Note: the PDK is modified. The flow below ran on IHP SG13G2 with a modified .lib file, in which the cells' delays, pin capacitances and power were randomly rescaled. The results are therefore not those of the original IHP SG13G2. The other PDK files (.lef, .gds, wire RC) are unchanged.

### src/rtl/psum_accum_pkg.sv
// Shared types, widths and the accumulate helper for the partial-sum RMW engine.
// Optional feature macro: PSUM_ACC_SAT_EN (saturating add instead of wrap).
package psum_accum_pkg;

  localparam int DW = 40;
  localparam int AW = 16;

  localparam logic [DW-1:0] PSUM_MAX = {1'b0, {(DW-1){1'b1}}};
  localparam logic [DW-1:0] PSUM_MIN = {1'b1, {(DW-1){1'b0}}};

  typedef struct packed {
    logic          valid;
    logic [AW-1:0] addr;
    logic [DW-1:0] data;
    logic          first;
    logic          last;
  } psum_op;

  typedef struct packed {
    logic          valid;
    logic [AW-1:0] addr;
    logic [DW-1:0] data;
  } psum_res;

  function automatic logic [DW-1:0] psum_add(input logic [DW-1:0] a,
                                             input logic [DW-1:0] b);
`ifdef PSUM_ACC_SAT_EN
    logic [DW-1:0] s;
    s = a + b;
    // Overflow only when both operands share a sign and the result flips it.
    if ((a[DW-1] == b[DW-1]) && (s[DW-1] != a[DW-1])) begin
      s = a[DW-1] ? PSUM_MIN : PSUM_MAX;
    end
    return s;
`else
    return a + b;
`endif
  endfunction

endpackage

### src/rtl/psum_accum_if.sv
// Bundle of the update stream, psum memory port and finished-sum stream.
// Handshakes: a transfer happens on a rising edge where valid & ready are both high; valid never waits on ready.
interface psum_accum_if;
  import psum_accum_pkg::*;

  logic          in_valid;
  logic          in_ready;
  logic [AW-1:0] in_addr;
  logic [DW-1:0] in_data;
  logic          in_first;
  logic          in_last;

  logic          re;
  logic [AW-1:0] ra;
  logic [DW-1:0] rd;
  logic          we;
  logic [AW-1:0] wa;
  logic [DW-1:0] wd;

  logic          out_valid;
  logic          out_ready;
  logic [AW-1:0] out_addr;
  logic [DW-1:0] out_data;

  modport master (
    input  in_valid, in_addr, in_data, in_first, in_last, rd, out_ready,
    output in_ready, re, ra, we, wa, wd, out_valid, out_addr, out_data
  );

  modport slave (
    output in_valid, in_addr, in_data, in_first, in_last, rd, out_ready,
    input  in_ready, re, ra, we, wa, wd, out_valid, out_addr, out_data
  );

endinterface

### src/rtl/psum_out_fifo.sv
// Two-entry FIFO holding finished (addr, sum) pairs; count feeds the input credit check.
module psum_out_fifo #(
  parameter int W = 56
) (
  input  logic         clk,
  input  logic         rst_n,
  input  logic         push_i,
  input  logic [W-1:0] push_data_i,
  input  logic         pop_i,
  output logic         valid_o,
  output logic [W-1:0] data_o,
  output logic [1:0]   count_o
);

  logic [W-1:0] mem_q [2];
  logic         wr_ptr_q, wr_ptr_d;
  logic         rd_ptr_q, rd_ptr_d;
  logic [1:0]   count_q, count_d;
  logic         do_push;
  logic         do_pop;

  always_comb begin
    do_pop   = pop_i && (count_q != 2'd0);
    do_push  = push_i && ((count_q != 2'd2) || do_pop);
    wr_ptr_d = do_push ? ~wr_ptr_q : wr_ptr_q;
    rd_ptr_d = do_pop ? ~rd_ptr_q : rd_ptr_q;
    count_d  = count_q;
    if (do_push && !do_pop) begin
      count_d = count_q + 2'd1;
    end else if (do_pop && !do_push) begin
      count_d = count_q - 2'd1;
    end
  end

  always_ff @(posedge clk or negedge rst_n) begin
    if (!rst_n) begin
      mem_q[0] <= '0;
      mem_q[1] <= '0;
      wr_ptr_q <= 1'b0;
      rd_ptr_q <= 1'b0;
      count_q  <= 2'd0;
    end else begin
      if (do_push) begin
        mem_q[wr_ptr_q] <= push_data_i;
      end
      wr_ptr_q <= wr_ptr_d;
      rd_ptr_q <= rd_ptr_d;
      count_q  <= count_d;
    end
  end

  assign valid_o = (count_q != 2'd0);
  assign data_o  = mem_q[rd_ptr_q];
  assign count_o = count_q;

endmodule

### src/rtl/psum_accum.sv
// Partial-sum read-modify-write engine with S2/S3 hazard forwarding and a 2-deep result FIFO.
// Build with PSUM_ACC_SAT_EN defined for saturating accumulation (see psum_accum_pkg).
module psum_accum
  import psum_accum_pkg::*;
(
  input  logic          clk,
  input  logic          rst_n,
  psum_accum_if.master  bus
);

  psum_op        s1_q, s1_d;
  psum_res       s2_q, s2_d;
  psum_res       s3_q;
  logic          accept;
  logic [DW-1:0] base;
  logic [DW-1:0] sum;
  logic          fifo_push;
  logic [1:0]    fifo_count;
  logic          fifo_valid;
  logic [AW+DW-1:0] fifo_data;

  // Conservative credit: reserve a FIFO slot for an S1 op that will push next edge.
  assign bus.in_ready = ({1'b0, fifo_count} + {2'b00, (s1_q.valid & s1_q.last)}) < 3'd2;
  assign accept       = bus.in_valid & bus.in_ready;
  assign bus.re       = accept;
  assign bus.ra       = bus.in_addr;

  always_comb begin
    s1_d       = '0;
    s1_d.valid = accept;
    s1_d.addr  = bus.in_addr;
    s1_d.data  = bus.in_data;
    s1_d.first = bus.in_first;
    s1_d.last  = bus.in_last;
  end

  // S3 covers a write landing on the same edge the read was sampled (memory returns old data).
  always_comb begin
    base = bus.rd;
    if (s2_q.valid && (s2_q.addr == s1_q.addr)) begin
      base = s2_q.data;
    end else if (s3_q.valid && (s3_q.addr == s1_q.addr)) begin
      base = s3_q.data;
    end
    sum = s1_q.first ? s1_q.data : psum_add(base, s1_q.data);
  end

  always_comb begin
    s2_d       = s2_q;
    s2_d.valid = s1_q.valid;
    if (s1_q.valid) begin
      s2_d.addr = s1_q.addr;
      s2_d.data = sum;
    end
  end

  always_ff @(posedge clk or negedge rst_n) begin
    if (!rst_n) begin
      s1_q <= '0;
      s2_q <= '0;
      s3_q <= '0;
    end else begin
      s1_q <= s1_d;
      s2_q <= s2_d;
      s3_q <= s2_q;
    end
  end

  assign bus.we = s2_q.valid;
  assign bus.wa = s2_q.addr;
  assign bus.wd = s2_q.data;

  assign fifo_push = s1_q.valid & s1_q.last;

  psum_out_fifo #(
    .W(AW + DW)
  ) u_out_fifo (
    .clk         (clk),
    .rst_n       (rst_n),
    .push_i      (fifo_push),
    .push_data_i ({s1_q.addr, sum}),
    .pop_i       (bus.out_ready),
    .valid_o     (fifo_valid),
    .data_o      (fifo_data),
    .count_o     (fifo_count)
  );

  assign bus.out_valid = fifo_valid;
  assign bus.out_addr  = fifo_data[AW+DW-1:DW];
  assign bus.out_data  = fifo_data[DW-1:0];

endmodule

### src/flat_wrapper.sv
// flat-port wrapper written by rule: the top's interface ports become plain ports
module psum_accum_flat import psum_accum_pkg::*;
  (clk, rst_n, bus_in_valid, bus_in_addr, bus_in_data, bus_in_first, bus_in_last, bus_rd, bus_out_ready, bus_in_ready, bus_re, bus_ra, bus_we, bus_wa, bus_wd, bus_out_valid, bus_out_addr, bus_out_data);
  psum_accum_if bus_i ();
  input  logic clk;
  input  logic rst_n;
  input wire logic [$bits(bus_i.in_valid)-1:0] bus_in_valid;
  input wire logic [$bits(bus_i.in_addr)-1:0] bus_in_addr;
  input wire logic [$bits(bus_i.in_data)-1:0] bus_in_data;
  input wire logic [$bits(bus_i.in_first)-1:0] bus_in_first;
  input wire logic [$bits(bus_i.in_last)-1:0] bus_in_last;
  input wire logic [$bits(bus_i.rd)-1:0] bus_rd;
  input wire logic [$bits(bus_i.out_ready)-1:0] bus_out_ready;
  output wire logic [$bits(bus_i.in_ready)-1:0] bus_in_ready;
  output wire logic [$bits(bus_i.re)-1:0] bus_re;
  output wire logic [$bits(bus_i.ra)-1:0] bus_ra;
  output wire logic [$bits(bus_i.we)-1:0] bus_we;
  output wire logic [$bits(bus_i.wa)-1:0] bus_wa;
  output wire logic [$bits(bus_i.wd)-1:0] bus_wd;
  output wire logic [$bits(bus_i.out_valid)-1:0] bus_out_valid;
  output wire logic [$bits(bus_i.out_addr)-1:0] bus_out_addr;
  output wire logic [$bits(bus_i.out_data)-1:0] bus_out_data;
  assign bus_i.in_valid = bus_in_valid;
  assign bus_i.in_addr = bus_in_addr;
  assign bus_i.in_data = bus_in_data;
  assign bus_i.in_first = bus_in_first;
  assign bus_i.in_last = bus_in_last;
  assign bus_i.rd = bus_rd;
  assign bus_i.out_ready = bus_out_ready;
  assign bus_in_ready = bus_i.in_ready;
  assign bus_re = bus_i.re;
  assign bus_ra = bus_i.ra;
  assign bus_we = bus_i.we;
  assign bus_wa = bus_i.wa;
  assign bus_wd = bus_i.wd;
  assign bus_out_valid = bus_i.out_valid;
  assign bus_out_addr = bus_i.out_addr;
  assign bus_out_data = bus_i.out_data;
  psum_accum u_core (.clk(clk), .rst_n(rst_n), .bus(bus_i));
endmodule
### config.mk
export PLATFORM = ihp-sg13g2
export DESIGN_NAME = psum_accum_flat
export DESIGN_NICKNAME = d
export VERILOG_FILES = /design/src/rtl/psum_accum_pkg.sv /design/src/rtl/psum_accum_if.sv /design/src/rtl/psum_out_fifo.sv /design/src/rtl/psum_accum.sv /design/src/flat_wrapper.sv
export SDC_FILE = /design/constraint.sdc
export NUM_CORES = 1
export LEC_CHECK = 0
export ABC_AREA = 1
export ABC_CLOCK_PERIOD_IN_PS = 4140
export BUFFER_PORTS_ARGS = -buffer_cell sg13g2_buf_2
export CAP_MARGIN = 30
export CELL_PAD_IN_SITES_DETAIL_PLACEMENT = 0
export CELL_PAD_IN_SITES_GLOBAL_PLACEMENT = 2
export CORE_MARGIN = 25
export CORE_UTILIZATION = 41
export DETAILED_ROUTE_END_ITERATION = 10
export GPL_TIMING_DRIVEN = 0
export LIB_FILES = /design/modified/sg13g2_stdcell_typ_1p20V_25C.lib
export PLACE_DENSITY = 0.88
export RECOVER_POWER = 100
export SLEW_MARGIN = 20
export SYNTH_ARGS = -nofsm -noshare
export SYNTH_HDL_FRONTEND = slang
export SYNTH_SLANG_ARGS = --single-unit
### constraint.sdc
create_clock -name clk -period 4.14 [get_ports clk]
set_input_delay 0.828 -clock clk [delete_from_list [all_inputs] [get_ports clk]]
set_output_delay 0.828 -clock clk [all_outputs]
set_load 0.02 [all_outputs]
### ihp-sg13g2_excerpts/config.mk
# Excerpt of ihp-sg13g2/config.mk
# A value set with ?= is a default, which the design's own settings replace.
export DONT_USE_CELLS += \
sg13g2_lgcp_1 \
sg13g2_sighold \
sg13g2_slgcp_1 \
sg13g2_dfrbp_2
export MIN_ROUTING_LAYER    ?= Metal2
export MAX_ROUTING_LAYER    ?= Metal5
### ihp-sg13g2_excerpts/tech.lef
# Excerpt of ihp-sg13g2/lef/sg13g2_tech.lef
LAYER Metal2
  TYPE ROUTING ;
  DIRECTION VERTICAL ;
  PITCH 0.48 ;
  WIDTH 0.20 ;
END Metal2
LAYER Metal3
  TYPE ROUTING ;
  DIRECTION HORIZONTAL ;
  PITCH 0.42 ;
  WIDTH 0.20 ;
END Metal3
LAYER Metal4
  TYPE ROUTING ;
  DIRECTION VERTICAL ;
  PITCH 0.48 ;
  WIDTH 0.20 ;
END Metal4
LAYER Metal5
  TYPE ROUTING ;
  DIRECTION HORIZONTAL ;
  PITCH 0.42 ;
  WIDTH 0.20 ;
END Metal5
# Excerpt of ihp-sg13g2/lef/sg13g2_stdcell.lef
SITE CoreSite
  CLASS CORE ;
  SIZE 0.48 BY 3.78 ;
END CoreSite
### ihp-sg13g2_excerpts/setRC.tcl
# Excerpt of ihp-sg13g2/setRC.tcl
# kohm/um and pF/um, for estimates until the routed wires are extracted.
set_layer_rc -layer Metal2 -resistance 2.53519E-03 -capacitance 1.69121E-04
set_layer_rc -layer Metal3 -resistance 1.54329E-03 -capacitance 1.82832E-04
set_layer_rc -layer Metal4 -resistance 6.31424E-04 -capacitance 1.66454E-04
set_layer_rc -layer Metal5 -resistance 6.84051E-04 -capacitance 8.57431E-05
set_wire_rc -signal -resistance 2.07259E-03 -capacitance 1.73072E-04
set_wire_rc -clock -resistance 2.48603E-03 -capacitance 1.44812E-04
### ihp-sg13g2_excerpts/modified/cells.lib
/* Modified .lib (not the original IHP SG13G2 values) */
/* Excerpt of the modified library that the flow read. It holds, for a selection of cell families,
   the type with the most total area after synthesis. Some cells of the worst setup path after
   layout are included. Delay tables are given for some arcs of that path, cut to the rows and
   columns near its slews and loads. Of an arc's conditions, only those that set its delay on the
   path are kept. The other tables are samples, cut to their first index points. Everything else is
   left out. */
/* /design/modified/sg13g2_stdcell_typ_1p20V_25C.lib (modified) */
library (sg13g2_stdcell_typ_1p20V_25C) {
  delay_model : table_lookup;
  capacitive_load_unit (1,pf);
  leakage_power_unit : "1pW";
  time_unit : "1ns";
  voltage_unit : "1V";
  nom_voltage : 1.2;
  power_lut_template (POWER_7x7ds1) {
    variable_1 : input_transition_time;
    variable_2 : total_output_net_capacitance;
  }
  lu_table_template (TIMING_DELAY_7x7ds1) {
    variable_1 : input_net_transition;
    variable_2 : total_output_net_capacitance;
  }
  power_lut_template (passive_POWER_7x1ds1) {
    variable_1 : input_transition_time;
  }
  cell (sg13g2_a21oi_1) {
    area : 9.072;
    cell_leakage_power : 257.573;
    pin (Y) {
      direction : "output";
      function : "!((A1*A2)+B1)";
      timing () {
        related_pin : "B1";
        timing_sense : negative_unate;
        timing_type : combinational;
        when : "(A1 * !A2)";
        cell_rise (TIMING_DELAY_7x7ds1) {
          index_1 ("0.0186, 0.0966, 0.174");
          index_2 ("0.001, 0.0234");
          values ( \
            "0.0429242, 0.172546", \
            "0.06933, 0.206725", \
            "0.0854209, 0.239321" \
          );
        }
      }
    }
    pin (A1) {
      direction : "input";
      capacitance : 0.00355643;
      rise_capacitance : 0.00352339;
      fall_capacitance : 0.00358947;
    }
    pin (A2) {
      direction : "input";
      capacitance : 0.0035984;
      rise_capacitance : 0.00365307;
      fall_capacitance : 0.00354373;
    }
    pin (B1) {
      direction : "input";
      capacitance : 0.00339638;
      rise_capacitance : 0.00347958;
      fall_capacitance : 0.00331319;
    }
  }
  cell (sg13g2_and2_1) {
    area : 9.072;
    cell_leakage_power : 334.392;
    pin (X) {
      direction : "output";
      function : "(A*B)";
      timing () {
        related_pin : "A";
        timing_sense : positive_unate;
        timing_type : combinational;
        cell_rise (TIMING_DELAY_7x7ds1) {
          index_1 ("0.0186, 0.0966");
          index_2 ("0.001, 0.0234");
          values ( \
            "0.0616567, 0.125626", \
            "0.0915931, 0.156468" \
          );
        }
      }
    }
    pin (A) {
      direction : "input";
      capacitance : 0.0032799;
      rise_capacitance : 0.00328224;
      fall_capacitance : 0.00327755;
    }
    pin (B) {
      direction : "input";
      capacitance : 0.00327159;
      rise_capacitance : 0.00334045;
      fall_capacitance : 0.00320273;
    }
  }
  cell (sg13g2_buf_1) {
    area : 7.2576;
    cell_leakage_power : 204.086;
    pin (X) {
      direction : "output";
      function : "A";
    }
    pin (A) {
      direction : "input";
      capacitance : 0.00305558;
      rise_capacitance : 0.00309519;
      fall_capacitance : 0.00301597;
    }
  }
  cell (sg13g2_buf_4) {
    area : 14.5152;
    pin (X) {
      direction : "output";
      function : "A";
      timing () {
        related_pin : "A";
        timing_sense : positive_unate;
        timing_type : combinational;
        cell_rise (TIMING_DELAY_7x7ds1) {
          index_1 ("0.0186, 0.0966, 0.174");
          index_2 ("0.001, 0.0936");
          values ( \
            "0.0545643, 0.112783", \
            "0.0866727, 0.145803", \
            "0.109393, 0.170427" \
          );
        }
      }
    }
    pin (A) {
      direction : "input";
      capacitance : 0.0049979;
      rise_capacitance : 0.00520992;
      fall_capacitance : 0.0047859;
    }
  }
  cell (sg13g2_dfrbpq_1) {
    area : 48.9888;
    cell_leakage_power : 893.403;
    pin (Q) {
      direction : "output";
      function : "IQ";
      timing () {
        related_pin : "CLK";
        timing_sense : non_unate;
        timing_type : rising_edge;
        cell_rise (TIMING_DELAY_7x7ds1) {
          index_1 ("0.0186, 0.0966, 0.174");
          index_2 ("0.001, 0.0234");
          values ( \
            "0.143807, 0.203832", \
            "0.178372, 0.238926", \
            "0.201988, 0.26243" \
          );
        }
      }
    }
    pin (CLK) {
      direction : "input";
      capacitance : 0.00326822;
      rise_capacitance : 0.00350383;
      fall_capacitance : 0.00299334;
      internal_power () {
        rise_power (passive_POWER_7x1ds1) {
          index_1 ("0.0186, 0.0966");
          values ( \
            "0.0122619, 0.0118332" \
          );
        }
      }
    }
    pin (D) {
      direction : "input";
      capacitance : 0.00167515;
      rise_capacitance : 0.00166325;
      fall_capacitance : 0.00168707;
    }
    pin (RESET_B) {
      direction : "input";
      capacitance : 0.00600226;
      rise_capacitance : 0.00601398;
      fall_capacitance : 0.00599249;
    }
    ff (IQ,IQN) {
      clear : "RESET_B'";
      clocked_on : "CLK";
      next_state : "D";
    }
  }
  cell (sg13g2_inv_1) {
    area : 5.4432;
    cell_leakage_power : 78.754;
    pin (Y) {
      direction : "output";
      function : "!(A)";
    }
    pin (A) {
      direction : "input";
      capacitance : 0.00309685;
      rise_capacitance : 0.00315274;
      fall_capacitance : 0.00304097;
    }
  }
  cell (sg13g2_inv_2) {
    area : 7.2576;
    pin (Y) {
      direction : "output";
      function : "!(A)";
      timing () {
        related_pin : "A";
        timing_sense : negative_unate;
        timing_type : combinational;
        cell_fall (TIMING_DELAY_7x7ds1) {
          index_1 ("0.0186, 0.0966, 0.174");
          index_2 ("0.001, 0.0468");
          values ( \
            "0.0155725, 0.0645002", \
            "0.0307963, 0.105524", \
            "0.038666, 0.136071" \
          );
        }
      }
    }
    pin (A) {
      direction : "input";
      capacitance : 0.00612887;
      rise_capacitance : 0.00623851;
      fall_capacitance : 0.00601922;
    }
  }
  cell (sg13g2_mux2_1) {
    area : 18.144;
    cell_leakage_power : 509.922;
    pin (X) {
      direction : "output";
      function : "(!S*A0)+(S*A1)";
      timing () {
        related_pin : "A0";
        timing_sense : positive_unate;
        timing_type : combinational;
        cell_rise (TIMING_DELAY_7x7ds1) {
          index_1 ("0.0186, 0.0966, 0.174");
          index_2 ("0.001, 0.0234");
          values ( \
            "0.0458799, 0.0868911", \
            "0.0665036, 0.107708", \
            "0.0805379, 0.122261" \
          );
        }
      }
    }
    pin (A0) {
      direction : "input";
      capacitance : 0.0035591;
      rise_capacitance : 0.00361345;
      fall_capacitance : 0.00350474;
    }
    pin (A1) {
      direction : "input";
      capacitance : 0.0036923;
      rise_capacitance : 0.00374643;
      fall_capacitance : 0.00363817;
    }
    pin (S) {
      direction : "input";
      capacitance : 0.0064644;
      rise_capacitance : 0.00652364;
      fall_capacitance : 0.00640516;
    }
  }
  cell (sg13g2_nand2_1) {
    area : 7.2576;
    cell_leakage_power : 168.991;
    pin (Y) {
      direction : "output";
      function : "!(A*B)";
      internal_power () {
        related_pin : "B";
        rise_power (POWER_7x7ds1) {
          index_1 ("0.0186, 0.0966");
          index_2 ("0.001, 0.0234");
          values ( \
            "0.00178388, 0.0019188", \
            "0.00164437, 0.00179431" \
          );
        }
      }
    }
    pin (A) {
      direction : "input";
      capacitance : 0.00328996;
      rise_capacitance : 0.00333751;
      fall_capacitance : 0.00324241;
    }
    pin (B) {
      direction : "input";
      capacitance : 0.00339506;
      rise_capacitance : 0.00352947;
      fall_capacitance : 0.00326063;
    }
  }
  cell (sg13g2_nand2_2) {
    area : 10.8864;
    pin (Y) {
      direction : "output";
      function : "!(A*B)";
      timing () {
        related_pin : "A";
        timing_sense : negative_unate;
        timing_type : combinational;
        cell_fall (TIMING_DELAY_7x7ds1) {
          index_1 ("0.0966, 0.174, 0.3294, 0.6408");
          index_2 ("0.001, 0.0468");
          values ( \
            "0.0506108, 0.17668", \
            "0.0628778, 0.214077", \
            "0.0793889, 0.272914", \
            "0.103315, 0.3606" \
          );
        }
      }
    }
    pin (A) {
      direction : "input";
      capacitance : 0.00637445;
      rise_capacitance : 0.00648001;
      fall_capacitance : 0.00626889;
    }
    pin (B) {
      direction : "input";
      capacitance : 0.00651297;
      rise_capacitance : 0.00678563;
      fall_capacitance : 0.0062403;
    }
  }
  cell (sg13g2_nor2_1) {
    area : 7.2576;
    cell_leakage_power : 100.337;
    pin (Y) {
      direction : "output";
      function : "!(A+B)";
    }
    pin (A) {
      direction : "input";
      capacitance : 0.00380085;
      rise_capacitance : 0.00376523;
      fall_capacitance : 0.00383647;
    }
    pin (B) {
      direction : "input";
      capacitance : 0.00364882;
      rise_capacitance : 0.00374096;
      fall_capacitance : 0.00355668;
    }
  }
  cell (sg13g2_nor2_2) {
    area : 10.8864;
    pin (Y) {
      direction : "output";
      function : "!(A+B)";
      timing () {
        related_pin : "A";
        timing_sense : negative_unate;
        timing_type : combinational;
        cell_rise (TIMING_DELAY_7x7ds1) {
          index_1 ("0.0186, 0.0966");
          index_2 ("0.001, 0.0234");
          values ( \
            "0.0283641, 0.0764662", \
            "0.0451642, 0.0985666" \
          );
        }
      }
    }
    pin (A) {
      direction : "input";
      capacitance : 0.00725415;
      rise_capacitance : 0.007197;
      fall_capacitance : 0.0073113;
    }
    pin (B) {
      direction : "input";
      capacitance : 0.0070054;
      rise_capacitance : 0.0071889;
      fall_capacitance : 0.00682189;
    }
  }
  cell (sg13g2_o21ai_1) {
    area : 9.072;
    cell_leakage_power : 198.825;
    pin (Y) {
      direction : "output";
      function : "!((A1+A2)*B1)";
      timing () {
        related_pin : "A2";
        timing_sense : negative_unate;
        timing_type : combinational;
        cell_rise (TIMING_DELAY_7x7ds1) {
          index_1 ("0.0186, 0.0966");
          index_2 ("0.001, 0.0234");
          values ( \
            "0.0327509, 0.121164", \
            "0.0492225, 0.141116" \
          );
        }
      }
      internal_power () {
        related_pin : "B1";
        rise_power (POWER_7x7ds1) {
          index_1 ("0.0186, 0.0966");
          index_2 ("0.001, 0.0234, 0.039");
          values ( \
            "0.00179519, 0.00233957, 0.00233149", \
            "0.00163261, 0.00208938, 0.00213069" \
          );
        }
      }
    }
    pin (A1) {
      direction : "input";
      capacitance : 0.00482132;
      rise_capacitance : 0.00495378;
      fall_capacitance : 0.00468886;
    }
    pin (A2) {
      direction : "input";
      capacitance : 0.00477706;
      rise_capacitance : 0.00504438;
      fall_capacitance : 0.00450973;
    }
    pin (B1) {
      direction : "input";
      capacitance : 0.00458977;
      rise_capacitance : 0.00471846;
      fall_capacitance : 0.00446109;
    }
  }
  cell (sg13g2_or2_1) {
    area : 9.072;
    cell_leakage_power : 158.555;
    pin (X) {
      direction : "output";
      function : "(A+B)";
      timing () {
        related_pin : "A";
        timing_sense : positive_unate;
        timing_type : combinational;
        cell_rise (TIMING_DELAY_7x7ds1) {
          index_1 ("0.0186, 0.0966");
          index_2 ("0.001, 0.0234, 0.039");
          values ( \
            "0.0563667, 0.122341, 0.165774", \
            "0.0935304, 0.160028, 0.203514" \
          );
        }
      }
    }
    pin (A) {
      direction : "input";
      capacitance : 0.00251812;
      rise_capacitance : 0.00250849;
      fall_capacitance : 0.00252775;
    }
    pin (B) {
      direction : "input";
      capacitance : 0.00234306;
      rise_capacitance : 0.00239594;
      fall_capacitance : 0.00229018;
    }
  }
  cell (sg13g2_xnor2_1) {
    area : 14.5152;
    cell_leakage_power : 364.214;
    pin (Y) {
      direction : "output";
      function : "!(A^B)";
      timing () {
        related_pin : "B";
        timing_sense : non_unate;
        timing_type : combinational;
        cell_rise (TIMING_DELAY_7x7ds1) {
          index_1 ("0.0186, 0.0966, 0.174");
          index_2 ("0.001, 0.0234");
          values ( \
            "0.028284, 0.108126", \
            "0.0452635, 0.129734", \
            "0.0559123, 0.150298" \
          );
        }
      }
    }
    pin (A) {
      direction : "input";
      capacitance : 0.00803916;
      rise_capacitance : 0.00808662;
      fall_capacitance : 0.0079917;
    }
    pin (B) {
      direction : "input";
      capacitance : 0.00727628;
      rise_capacitance : 0.00730674;
      fall_capacitance : 0.00724582;
    }
  }
}
Results with the modified .lib:
---- Cells and area after synthesis, for the excerpt's cell types ----
instances and area
  cell                           number  area of all instances (um^2)
  dfrbpq_1                       289     14157.8
  nand2_1                        347     2518.4
  o21ai_1                        269     2440.4
  mux2_1                         61      1106.8
  nor2_1                         120     870.9
  a21oi_1                        84      762.0
  inv_1                          124     675.0
  buf_1                          63      457.2
  xnor2_1                        26      377.4
  nor2_2                         20      217.7
  nand2_2                        11      119.8
  buf_4                          6       87.1
  and2_1                         4       36.3
  inv_2                          4       29.0
  or2_1                          1       9.1
  types not in the excerpt (20)  185     2197.2
  all cells                      1614    26062.0

---- Worst setup path after layout, arc by arc ----
Loads are pin plus wire capacitance. Wire resistance can move a delay away from a plain table lookup.
start of the path
  path type ............................... register -> register
  clock arrival at the launching flip-flop .. 0.2552 ns
arcs
  cell              timing arc  transitions  input wire delay (ns)  slew at the input (ns)  fanout  load (pF)  arc delay (ns)  arrival at the output (ns)
  dfrbpq_1          CLK->Q      rise->rise   0.0000                 0.0201                  3       0.0214     0.1989          0.4540
  inv_2             A->Y        rise->fall   0.0006                 0.0866                  5       0.0334     0.0790          0.5336
  nand2_1           A->Y        fall->rise   0.0002                 0.0644                  2       0.0110     0.0718          0.6056
  nand3_1           A->Y        rise->fall   0.0001                 0.0676                  1       0.0042     0.0835          0.6892
  nor4_1            C->Y        fall->rise   0.0000                 0.0679                  1       0.0113     0.1702          0.8595
  nand2_2           A->Y        rise->fall   0.0002                 0.1743                  3       0.0239     0.1382          0.9980
  nor2_2            B->Y        fall->rise   0.0005                 0.1102                  7       0.0490     0.1538          1.1522
  buf_4             A->X        rise->rise   0.0020                 0.1586                  3       0.0230     0.1192          1.2734
  buf_4             A->X        rise->rise   0.0004                 0.0343                  3       0.0217     0.0739          1.3477
  buf_1             A->X        rise->rise   0.0002                 0.0293                  8       0.0376     0.1227          1.4707
  buf_2             A->X        rise->rise   0.0006                 0.1222                  3       0.0197     0.1005          1.5718
  buf_1             A->X        rise->rise   0.0002                 0.0408                  8       0.0546     0.1624          1.7344
  [... 9 more ...]  --          --           --                     --                      --      --         --              --
  a21oi_1           B1->Y       fall->rise   0.0001                 0.0562                  2       0.0132     0.1281          2.9268
  nor2_1            B->Y        rise->fall   0.0002                 0.1315                  3       0.0140     0.0711          2.9980
  nand2b_1          A_N->Y      fall->fall   0.0001                 0.0520                  5       0.0306     0.2102          3.2082
  nor2_1            A->Y        fall->rise   0.0005                 0.1908                  2       0.0105     0.1056          3.3143
  nand2_1           B->Y        rise->fall   0.0001                 0.0846                  1       0.0083     0.0931          3.4075
  nor2_2            A->Y        fall->rise   0.0001                 0.0663                  1       0.0091     0.0572          3.4649
  nor2_2            B->Y        rise->fall   0.0001                 0.0426                  2       0.0187     0.0377          3.5026
  o21ai_1           A2->Y       fall->rise   0.0002                 0.0326                  2       0.0105     0.0733          3.5761
  nand2_1           A->Y        rise->fall   0.0001                 0.0757                  1       0.0037     0.0621          3.6384
  nor2b_2           B_N->Y      fall->fall   0.0000                 0.0445                  1       0.0077     0.0656          3.7040
  xnor2_1           B->Y        fall->rise   0.0000                 0.0215                  3       0.0225     0.1056          3.8096
  o21ai_1           A2->Y       rise->fall   0.0004                 0.1255                  1       0.0022     0.0411          3.8510
at the end point
  arrival ................................. 3.8510 ns
  required time ........................... 4.2826 ns
  slack ................................... 0.4316 ns

Results with the modified .lib:
==> impl_metrics.env <==
export IMPL_status="finished, final reports clean"
export IMPL_postCtsHoldBufs=0
export IMPL_rsz0062_at_grt="false"
export IMPL_firstDrtPassIters=5
export IMPL_crit_slowest_cell="nand2b_1"
export IMPL_cts_path_max_buffers=3
export IMPL_setup_violations=0
export IMPL_switching_share_pct=28.36
export IMPL_clockRootBuffer="buf_8"
export IMPL_tritoncts="built"
export IMPL_die_h_um=302.1
export IMPL_clock_latency_ns=0.26
export IMPL_synthSimpleGateAreaFrac_pct=19.53
export IMPL_slew_viol_final=0
export IMPL_synth_top_area_share_pct=54.32
export IMPL_ys_types=35
export IMPL_dp_hpwl_um=53860
export IMPL_synth_most_common_cell="nand2_1"
export IMPL_fin_crit_ns=3.708
export IMPL_die_x_um=302.1
export IMPL_wire_per_inst_um=33.04
export IMPL_setup_tns_final_ns=0
export IMPL_tritoncts_num_buffers=46
export IMPL_num_antenna_cells=0
export IMPL_wl_um=66440
export IMPL_drt_iter0_drc=650
export IMPL_hold_violations=0
export IMPL_yosysWarningCount=1
export IMPL_start_util_pct=41.53
export IMPL_syn_area_per_cell_um2=16.15
export IMPL_netlist_area_um2=26060
export IMPL_pwr_share_comb_pct=22.6
export IMPL_synth_common_cells="nand2_1, dfrbpq_1, o21ai_1, inv_1, nor2_1"
export IMPL_cp_arrival_ns=3.85
export IMPL_die_area_um2=91280
export IMPL_cap_viol_max_count=0
export IMPL_min_path_type="register to register"
export IMPL_path_clk_slew_ns=0.02
export IMPL_pin_count=234
export IMPL_max_stage_delay_ns=0.21
export IMPL_gp_routability_congestion=0.5200
export IMPL_synth_compound_area_share_pct=12.81
export IMPL_synth_area_leaders="dfrbpq_1, nand2_1, o21ai_1"
export IMPL_tap_cells=0
export IMPL_drive_gt1_share_pct=9.697
export IMPL_placed_area_um2=29000
export IMPL_fmax_mhz=269.7
export IMPL_netSwitchingPower_mw=2.967
export IMPL_synth_comb_area_leader="simple AND/OR/NAND/NOR gates"
export IMPL_muxShareOfSynthArea_pct=4.323
export IMPL_seqPwrFrac_pct=56.6
export IMPL_ir_drop_mv=10.39
export IMPL_power_leakage_nw=4555
export IMPL_synth_top_cell_by_area="dfrbpq_1"
export IMPL_synthCells=1614
export IMPL_grt_start_max_net_pins=9
export IMPL_cts_sinks=289
export IMPL_antenna_found_initial=0
export IMPL_ant_nets=0
export IMPL_crit_type="register to register"
export IMPL_grt_pass1_wl_um=96160
export IMPL_seq_area_frac_synth_pct=54.32
export IMPL_cp_required_ns=4.28
export IMPL_grt_pass1_vias=12580
export IMPL_cp_common_cell="buf_1"
export IMPL_port_buffer_count=233
export IMPL_p_int_mw=7.491
export IMPL_syn_num_nets=1716
export IMPL_core_um2=62750
export IMPL_relSlewSlack_pct=87.07
export IMPL_power_density_nw_per_um2=341.8
export IMPL_grt_ovfl_total=0
export IMPL_grt_usage_pct=9.384
export IMPL_nNetsFinal=2110
export IMPL_worst_path_max_fanout=8
export IMPL_power_frac_clock_pct=20.8
export IMPL_crit_path_end_kind="register"
export IMPL_vias=12060
export IMPL_finalCritPeriodShare_pct=89.58
export IMPL_clock_skew_ns=0.01013
export IMPL_ys_seq_elements=289
export IMPL_h_tree_depth=3
export IMPL_design_area_um2=30610
export IMPL_n_fill_cell=3744
export IMPL_yosys_most_used_dff="dfrbpq_1"
export IMPL_drc=0
export IMPL_synthXorXnorAreaFrac_pct=2.729
export IMPL_rows=66
export IMPL_critPathLaunchType="register"
export IMPL_area_growth_pct=17.43
export IMPL_vias_per_cell=5.997
export IMPL_tightest_slew_ns=0.3243
export IMPL_drv_fanout=0
==> critical path: cells and delay by family (launching register included) <==
kind | cells | cell delay, ns
AOI/OAI and AO/OA | 4 | 0.31
xor gates and xnor gates | 1 | 0.11
buffers and inverters | 14 | 1.64
DFF | 1 | 0.20
and+or+nand+nor | 13 | 1.32
==> metal layers <==
metal,global-route usage (%),vias up,wire [um]
Metal1,-,6259,-
Metal2,22.29,5581,34040
Metal3,15.71,215,30740
Metal4,0.1984,4,1635
Metal5,0,-,29
==> logic make-up after synthesis <==
logic type,count (synthesis)
xor+xnor,49
buf+inv,219
flops,289
compound gates,363
mux,62
simple gates,632
==> final cells by class <==
type	count	area, um^2	area share, %
clock buffer	51	2081	6.800
multi-input combinational	1106	10180	33.27
sequential	289	14160	46.26
buffer	82	718.5	2.348
timing repair buffer	346	2664	8.703
inverter	137	802.0	2.620
==> state kept, by name (all words and copies together) (netlist names) <==
signal and flops:
u_core.u_out_fifo.wr_ptr_q 1, u_core.bus.we 1, u_core.s1_q 59, u_core.u_out_fifo.rd_ptr_q 1
u_core.s3_q 57, u_core.u_out_fifo.mem_q 112, u_core.bus.wa 16, u_core.bus.wd 40
u_core.u_out_fifo.count_o 2
==> repair_timing <==
action                                  in CTS  in global routing
endpoints found under the setup margin       0                  3
setup buffers                                0                  0
resized for setup                            0                  1
==> through the flow <==
step	setup slack [ns]	power (mW)	cells	hold WS [ns]	util [%]
final	0.4316	10.46	2011	0.1941	48.77
after global routing	0.03177	10.90	2011	0.1998	48.77
after CTS	0.3629	10.64	2011	0.1983	49.53
after detailed placement	0.3792	8.466	1960	0.1875	46.21
after global placement	-0.07038	8.393	1847	0.1808	44.90
after floorplan	1.412	7.403	1614	0.1784	-
==> power by group through the flow <==
stage / combinational [mW] / clock [mW] / sequential, mW
floorplan: 1.46 / 0 / 5.94
global placement: 2.43 / 0 / 5.96
detailed placement: 2.52 / 0 / 5.94
CTS: 2.53 / 2.18 / 5.92
global route: 2.62 / 2.28 / 5.99
finish: 2.37 / 2.17 / 5.92
==> placed cells by master, fill, tap and decap left out, types with 20 or more instances in the layout <==
cell and count:
nor2_1 123, mux2_1 61, nand2_1 349, o21ai_1 269, nor2b_1 54, a21oi_1 86
inv_1 126, nand2b_1 20, xnor2_1 26, dfrbpq_1 289, buf_2 88, xor2_1 23
buf_16 42, buf_1 332
==> path summary, 6_finish.rpt <==
check	start	end	slack, ns	depth (start not counted)
max reg2reg	u_core.s1_q[42]$_DFF_PN0_	u_core.bus.wd[39]$_DFFE_PN0P_	0.43	32
max in group asynchronous	rst_n	u_core.u_out_fifo.mem_q[22]$_DFFE_PN0P_	2.58	5
max	u_core.s1_q[42]$_DFF_PN0_	u_core.bus.wd[39]$_DFFE_PN0P_	0.43	32
min reg2reg	u_core.s1_q[58]$_DFF_PN0_	u_core.bus.we$_DFF_PN0_	0.19	0
min in group asynchronous	rst_n	u_core.u_out_fifo.mem_q[77]$_DFFE_PN0P_	1.07	3
min	u_core.s1_q[58]$_DFF_PN0_	u_core.bus.we$_DFF_PN0_	0.19	0
Note: power is estimated with default switching activity, not from simulation.
